File: src/rtl/stream_src_p4_if.sv
// Read side of the kernel input ap_fifo lanes: data, not-empty flags and pop strobes.
// The source drives data and flags. The kernel drives the pop strobes.
interface stream_src_p4_if #(
    parameter int LANES  = 4,
    parameter int DATA_W = 32
);
    logic [LANES*DATA_W-1:0] in_dout;
    logic [LANES-1:0]        in_empty_n;
    logic [LANES-1:0]        in_read;

    modport master (
        output in_dout,
        output in_empty_n,
        input  in_read
    );

    modport slave (
        input  in_dout,
        input  in_empty_n,
        output in_read
    );
endinterface

File: src/rtl/stream_src_p4.sv
// Multi-lane ap_fifo stimulus source: each lane serves a fixed number of Galois-LFSR words
// to the kernel. Completion is reported by a sticky done flag and underflow by a sticky err flag.
module stream_src_p4 #(
    parameter int                LANES  = 4,
    parameter int                DATA_W = 32,
    parameter int                CNT_W  = 16,
    parameter logic [DATA_W-1:0] SEED   = 32'h00000001,
    parameter logic [DATA_W-1:0] POLY   = 32'h80200003
) (
    input  logic              ap_clk,
    input  logic              ap_rst_n,
    input  logic              start,
    input  logic [CNT_W-1:0]  words,
    stream_src_p4_if.master   bus,
    output logic              busy,
    output logic              done,
    output logic              err
);

    typedef enum logic {
        IDLE = 1'b0,
        RUN  = 1'b1
    } state_t;

    state_t            state_q, state_d;
    logic [DATA_W-1:0] lfsr_q [LANES];
    logic [DATA_W-1:0] lfsr_d [LANES];
    logic [CNT_W-1:0]  rem_q  [LANES];
    logic [CNT_W-1:0]  rem_d  [LANES];
    logic [LANES-1:0]  empty_n_q, empty_n_d;
    logic              busy_q, busy_d;
    logic              done_q, done_d;
    logic              err_q, err_d;
    logic [LANES-1:0]  pop;
    logic [LANES-1:0]  under;
    logic              all_drained;

    function automatic logic [DATA_W-1:0] lfsr_step(input logic [DATA_W-1:0] v);
        return (v >> 1) ^ (v[0] ? POLY : '0);
    endfunction

    function automatic logic [DATA_W-1:0] lane_seed(input int lane);
        return SEED + DATA_W'(lane);
    endfunction

    always_comb begin
        state_d     = state_q;
        busy_d      = busy_q;
        done_d      = done_q;
        empty_n_d   = '0;
        all_drained = 1'b1;
        for (int i = 0; i < LANES; i++) begin
            lfsr_d[i] = lfsr_q[i];
            rem_d[i]  = rem_q[i];
        end

        // A pop needs a visible word; any other read is an underflow and changes nothing else.
        pop   = bus.in_read & empty_n_q;
        under = bus.in_read & ~empty_n_q;
        err_d = err_q | (|under);

        case (state_q)
            IDLE: begin
                if (start) begin
                    // Clearing on start wins over a read landing on the same edge.
                    err_d  = 1'b0;
                    done_d = (words == '0);
                    for (int i = 0; i < LANES; i++) begin
                        lfsr_d[i] = lane_seed(i);
                        rem_d[i]  = words;
                    end
                    if (words != '0) begin
                        state_d   = RUN;
                        busy_d    = 1'b1;
                        empty_n_d = '1;
                    end
                end
            end
            RUN: begin
                for (int i = 0; i < LANES; i++) begin
                    if (pop[i]) begin
                        rem_d[i]  = rem_q[i] - 1'b1;
                        lfsr_d[i] = lfsr_step(lfsr_q[i]);
                    end
                    if (rem_d[i] != '0) begin
                        empty_n_d[i] = 1'b1;
                        all_drained  = 1'b0;
                    end
                end
                if (all_drained) begin
                    state_d = IDLE;
                    busy_d  = 1'b0;
                    done_d  = 1'b1;
                end
            end
            default: begin
                state_d = IDLE;
                busy_d  = 1'b0;
            end
        endcase
    end

    always_ff @(posedge ap_clk or negedge ap_rst_n) begin
        if (!ap_rst_n) begin
            state_q   <= IDLE;
            busy_q    <= 1'b0;
            done_q    <= 1'b0;
            err_q     <= 1'b0;
            empty_n_q <= '0;
            for (int i = 0; i < LANES; i++) begin
                lfsr_q[i] <= lane_seed(i);
                rem_q[i]  <= '0;
            end
        end else begin
            state_q   <= state_d;
            busy_q    <= busy_d;
            done_q    <= done_d;
            err_q     <= err_d;
            empty_n_q <= empty_n_d;
            for (int i = 0; i < LANES; i++) begin
                lfsr_q[i] <= lfsr_d[i];
                rem_q[i]  <= rem_d[i];
            end
        end
    end

    for (genvar g = 0; g < LANES; g++) begin : g_dout
        assign bus.in_dout[g*DATA_W +: DATA_W] = lfsr_q[g];
    end

    assign bus.in_empty_n = empty_n_q;
    assign busy           = busy_q;
    assign done           = done_q;
    assign err            = err_q;

endmodule

File: src/flat_wrapper.sv
// flat-port wrapper written by rule: the top's interface ports become plain ports
module stream_src_p4_flat 
#(
    parameter int                LANES  = 4,
    parameter int                DATA_W = 32,
    parameter int                CNT_W  = 16,
    parameter logic [DATA_W-1:0] SEED   = 32'h00000001,
    parameter logic [DATA_W-1:0] POLY   = 32'h80200003
)
  (ap_clk, ap_rst_n, start, words, busy, done, err, bus_in_dout, bus_in_empty_n, bus_in_read);
  stream_src_p4_if #(.LANES(LANES), .DATA_W(DATA_W)) bus_i ();
  input  logic ap_clk;
  input  logic ap_rst_n;
  input  logic start;
  input  logic [CNT_W-1:0] words;
  output logic busy;
  output logic done;
  output logic err;
  output wire logic [$bits(bus_i.in_dout)-1:0] bus_in_dout;
  output wire logic [$bits(bus_i.in_empty_n)-1:0] bus_in_empty_n;
  input wire logic [$bits(bus_i.in_read)-1:0] bus_in_read;
  assign bus_in_dout = bus_i.in_dout;
  assign bus_in_empty_n = bus_i.in_empty_n;
  assign bus_i.in_read = bus_in_read;
  stream_src_p4 #(.LANES(LANES), .DATA_W(DATA_W), .CNT_W(CNT_W), .SEED(SEED), .POLY(POLY)) u_core (.ap_clk(ap_clk), .ap_rst_n(ap_rst_n), .start(start), .words(words), .bus(bus_i), .busy(busy), .done(done), .err(err));
endmodule
File: config.mk
export PLATFORM = asap7
export DESIGN_NAME = stream_src_p4_flat
export DESIGN_NICKNAME = d
export VERILOG_FILES = /design/src/rtl/stream_src_p4_if.sv /design/src/rtl/stream_src_p4.sv /design/src/flat_wrapper.sv
export SDC_FILE = /design/constraint.sdc
export NUM_CORES = 1
export LEC_CHECK = 0
export BUFFER_PORTS_ARGS = -buffer_cell BUFx2_ASAP7_75t_R
export CAP_MARGIN = 40
export CORE_ASPECT_RATIO = 0.6
export CORE_MARGIN = 1.2
export CORE_UTILIZATION = 45
export CORNER = WC
export DETAILED_ROUTE_END_ITERATION = 6
export GPL_ROUTABILITY_DRIVEN = 0
export HOLD_SLACK_MARGIN = 2.0
export PLACE_DENSITY = 0.67
export REMOVE_ABC_BUFFERS = 1
export SYNTH_ARGS = -nofsm -noshare
export SYNTH_HDL_FRONTEND = slang
export SYNTH_SLANG_ARGS = --single-unit
File: constraint.sdc
# times in ps, capacitances in fF
create_clock -name ap_clk -period 580 [get_ports ap_clk]
set_clock_uncertainty 5 [all_clocks]
set_input_delay 116 -clock ap_clk [delete_from_list [all_inputs] [get_ports ap_clk]]
set_output_delay 116 -clock ap_clk [all_outputs]
set_load 5 [all_outputs]
**Word level (Yosys, flattened, before mapping)**

Cells that the tools add are included.

- Register bits after elaboration: 200
- Input port bits: 23

- Add/subtract/negate cells: 4
- Eq/ne operators: 7
- Muxes and demuxes: 45
- Bitwise logic cells: 9
- Reduce and logical (&&, ||, !) cells: 13

Operators by type and width:

| kind | number |
|---|---|
| 2-to-1 mux 32 bit | 8 |
| case mux 128 bit (2 select lines) | 1 |
| 2-to-1 mux 128 bit | 1 |
| 2-to-1 mux 16 bit | 8 |
| case mux 64 bit (2 select lines) | 1 |
| XOR 31 x 32 -> 32 bit | 4 |
| nonzero test 16 bit | 5 |
| 2-to-1 mux 64 bit | 1 |
| subtractor 16 x 1 -> 16 bit, second input constant | 4 |
| 2-to-1 mux 1 bit | 19 |
| logical NOT 16 bit | 1 |
| != test 2 bit, second input constant | 6 |
| AND reduction 2 bit | 5 |
| AND 4 bit | 2 |
| 2-to-1 mux 4 bit | 2 |
| case mux 4 bit (2 select lines) | 1 |
| case mux 1 bit (2 select lines) | 3 |
| NOT 4 bit | 1 |
| OR reduction 4 bit | 1 |
| AND reduction 3 bit | 1 |
| != test 2 x 1 -> 1 bit, second input constant | 1 |
| NOT 1 bit | 1 |
| bitwise OR 1 bit | 1 |

**Longest topological paths before layout**

- Depth in word-level cells: 11
- Gate-level depth with buffers: 8

**Worst setup path after synthesis**

Ideal clock, no wire load.

- Path type: reg2reg
- From: register u_core.rem_q[17] (netlist bit)
- To: register u_core.done_q, in the netlist u_core.done
- Library setup time: 34.0 ps
- Data arrival time: 505.6 ps
- Required time: 541.0 ps
- Slack: 35.4 ps
- Stages on the path, launching flop included: 8
- Path buffers: 0
- Cells stage by stage: DFFASRHQNx1 > AND4x1 > AND5x1 > AND4x1 > XNOR2x2 > AND4x1 > AND4x2 > AO21x2

- Longest elaborated chain between the ends: 9

Ends and longest elaborated chain:

| item | line | text |
|---|---|---|
| from (decl) | stream_src_p4.sv:28 | `logic [CNT_W-1:0] rem_q [LANES];` |
| from (signal, indexed assignment) | stream_src_p4.sv:122 | `rem_q[i] <= rem_d[i];` |
| subtractor 16 x 1 -> 16 bit | stream_src_p4.sv:82 | `rem_d[i] = rem_q[i] - 1'b1;` |
| 2-to-1 mux 16 bit (*) | stream_src_p4.sv:81 | `if (pop[i]) begin` |
| 2-to-1 mux 16 bit (*) | stream_src_p4.sv:62 | `case (state_q)` |
| nonzero test 16 bit (*) | stream_src_p4.sv:85 | `if (rem_d[i] != '0) begin` |
| 2-to-1 mux 1 bit (*) (2 in a row) | stream_src_p4.sv:85 |  |
| 2-to-1 mux 1 bit (*) | stream_src_p4.sv:62 |  |
| != test 2 bit (no source line) (*) | - |  |
| AND reduction 2 bit (no source line) (*) | - |  |
| to (signal assigned) | stream_src_p4.sv:117 | `done_q <= done_d;` |
| to (decl) | stream_src_p4.sv:32 | `logic done_q, done_d;` |

Every way passes the cells marked *; elsewhere a longest branch is shown, timed or not. The select of a mux whose other input is x is not followed.
A chain may end at the register's enable or synchronous reset.

**Worst setup path in the final report**

- From: register u_core.rem_q[36] (netlist bit)
- To: register u_core.done_q, in the netlist u_core.done

- Longest elaborated chain between the ends: 10

Ends and longest elaborated chain:

| item | line |
|---|---|
| subtractor 16 x 1 -> 16 bit | stream_src_p4.sv:82 |
| 2-to-1 mux 16 bit (*) | stream_src_p4.sv:81 |
| 2-to-1 mux 16 bit (*) | stream_src_p4.sv:62 |
| nonzero test 16 bit (*) | stream_src_p4.sv:85 |
| 2-to-1 mux 1 bit (*) (3 in a row) | stream_src_p4.sv:85 |
| 2-to-1 mux 1 bit (*) | stream_src_p4.sv:62 |
| != test 2 bit (no source line) (*) | - |
| AND reduction 2 bit (no source line) (*) | - |

Marked as above.

==> impl_results.md <==
- Status: completed
- Seq cells post-synth: 200
- Most frequent cells in the layout: 200 x DFFASRHQNx1, 200 x TIEHIx1, 195 x BUFx2, 170 x AND3x1, 160 x INVx1
- Via density: 7.58
- Synth unique cells: 35
- Tightest Hold Check Type: in2async
- Crit. End Element: flop
- Root Buffer: BUFx8
- Fin crit share: a little over nine tenths
- TritonCTS clock tree: built
- DRC: 0
- Tmin final: roughly 570 ps
- Number of CTS-inserted buffers: 17
- Detail Route M3 WL: ~1600 microns
- Pint: roughly 0.69 mW
- Slew @ Worst Pin: 226 ps
- CTS Sinks: 200
- First-pass DRT Iterations: 4
- Worst Setup SP: u_core.rem_q[36]$_DFFE_PN0P_
- Unrepaired setup endpoints after global routing: no
- Yosys top cell area share: 49.9%
- Fin Hold WS: between 20 and 30 ps
- Final Max Tran Viols: 0
- Buffers on Ports: between 150 and 200
- Area leader, netlist: DFFASRHQNx1
- Die X: ~26 microns
- Mapped Cells: roughly 1100
- Max Fclk: between 1500 and 2000 MHz
- Post-route ant nets: 0
- Gate power share: 35.3%
- Seq pwr share: between 30% and 40%
- Crit path kind: reg2reg
- Wire length of the first global-routing pass: between 5000 and 6000 microns
- Layout cell share with drive strength beyond 1: ~27%
- DR WL/cell: 2.35 microns
- Core region area: between 300 and 400 sq um
- # rows: 52
- Reg clk slew, reported paths: about 23 ps
- Post-route cell area: 183 sq um
- Largest net degree at the start of global routing: around 70
- Routed wl M4: 461 microns
- Diodes inserted: 0
- Endpoints failing hold: 0
- Final net count: 1443
- Final worst slack: around 15 ps
- Switching pwr: approximately 0.41 mW
- Leak Pwr: a little under 2000 nW
- Slew headroom: between 20% and 30%
- Yosys warns: 1
- Clock power frac: around 29%
- Filler Cell Count: between 1500 and 2000
- Grt ovf: 0
- Insertion delay to the later sink of the worst-skew pair: 122 ps
- Setup tns final: 0 ps
- Syn Area/Cell: 0.143 sq um
- Die Ht: roughly 17 microns
- Place WS: approximately 26 ps
- Clock Tree Buf Depth: 2
- Ys flop type: DFFASRHQNx1
- Post-DP Area: around 170 sq um
- Area delta synth->final: 20.4%
- DIE AREA: 434 sq um
- Tot Pwr: approximately 1.1 mW
- PD cells: approximately 6000 mW/mm^2
- Largest fanout on the critical path: 6
- Cts repair resizes: 0
- Post-synthesis sequential area ratio: approximately half
- Asr flop ratio synth: 100%
- Switching share of total power: 37.1%
- Critical R2R Launch: u_core.rem_q[36]$_DFFE_PN0P_
- WL M2: between 1000 and 1500 microns
- GRT Overall Usage: around a tenth
- Number of top-level pins: 158
- H-tree depth: 4
- Final HPWL DP: 2620 microns
- Detailed Route WL: 3610 microns
- Worst Path Required: around 660 ps
- Max IR drop VDD: 2.23 mV
- Final setup violation count: 0
- Worst EP arrival: 642 ps
- Vias: ~12000
- Critical Path Start Type: flop
- Starting density of the core: between 40% and 50%
- Mapped Area: 152 sq um
- Synth top area cells: DFFASRHQNx1 50%, AND3x1 9.8%, AO21x1 9.0%, INVx1 4.6%, BUFx2 3.0%
- Vias in the first global route: 9957
- Maxcap violations: 0
- Drt initial violations: 351
## kinds of logic (layout without fill, tap and decap cells)
kind of cell | Yosys count | count (layout) | share of synthesized area (%)
XOR/XNOR | 48 | 48 | 5.08
buffers and inverters | 229 | 404 | 7.99
AND/OR/NAND/NOR | 300 | 300 | 18.2
other | 1 | 200 | 0.0288
AO/OA/AOI/OAI | 281 | 281 | 18.7
flip-flops | 200 | 200 | 49.9
## final cells by class
class / count / area, sq um / area share (%)
well taps: 104 / 3.03 / 1.66
multi-input cells: 629 / 63.8 / 34.9
tie cells: 200 / 8.75 / 4.79
clock buffers: 18 / 5.38 / 2.94
clock inverters: 14 / 2.77 / 1.52
repair buffers: 209 / 16.0 / 8.75
inverters: 163 / 7.19 / 3.93
flip-flops and latches: 200 / 75.8 / 41.5
## per-layer routing
layer / global-route usage (%) / share of wire (%)
M3: 17.3 / 44
M2: 26.0 / 40
M5: 2.29 / 3.0
M7: 0 / 0
M6: 0 / 0
M4: 3.79 / 13
## registers in the layout (all words and copies together), names as in the netlist
signal                 count
u_core.bus.in_empty_n      4
u_core.state_q             1
u_core.bus.in_dout       128
u_core.rem_q              64
u_core.busy                1
u_core.err                 1
u_core.done                1
## synthesized netlist by cell type (all sizes together) (11+ instances only)
| master | n |
|---|---|
| XNOR2 | 28 |
| OR3 | 18 |
| INV | 163 |
| OAI21 | 21 |
| AND3 | 170 |
| AOI21 | 31 |
| AND5 | 11 |
| OA21 | 19 |
| XOR2 | 20 |
| DFFASRHQN | 200 |
| NOR2 | 11 |
| AO221 | 12 |
| BUF | 66 |
| OA211 | 32 |
| NAND2 | 28 |
| AND4 | 21 |
| OR2 | 12 |
| AO21 | 158 |
| AND2 | 23 |
## critical path, cell delays in order, from the launching register on
cell and delay (ps):
DFFASRHQNx1 104, AND4x1 56, AND5x2 75, AND4x1 59
XOR2x1 42, AND5x1 80, AND4x2 70, AO21x2 36
## stage by stage
step                      cells  utilization, %
after floorplan            1192               -
after global placement     1504            52.5
after detailed placement   1504            52.5
after CTS                  1536            55.0
after global routing       1537            55.0
final                      1537            55.0
## path summary, 6_finish.rpt
kind | cells past startpoint | slack [ps] | endpoint
min in group ap_clk | 2 | 52 | u_core.rem_q[31]$_DFFE_PN0P_
worst max register to register | 7 | 15 | u_core.done$_DFFE_PN0P_
max in group asynchronous | 3 | 347 | u_core.bus.in_dout[16]$_DFFE_PN0P_
worst min register to register | 1 | 86 | u_core.busy$_DFFE_PN0P_
worst max-delay path | 7 | 15 | u_core.done$_DFFE_PN0P_
worst min-delay path | 2 | 27 | u_core.rem_q[62]$_DFFE_PN0P_
## repair_timing
item | CTS | global route
setup buffers | 0 | 0
hold buffers | 0 | 1
endpoints found under the hold margin | 0 | 1
## power groups by stage
stage	logic, mW	registers, mW	clock network (mW)
after CTS	0.388	0.397	0.317
after global placement	0.384	0.400	0
after global routing	0.404	0.401	0.328
after detailed placement	0.386	0.402	0
final	0.387	0.397	0.314
after floorplan	0.279	0.405	0
(Power assumes the default switching activity.)
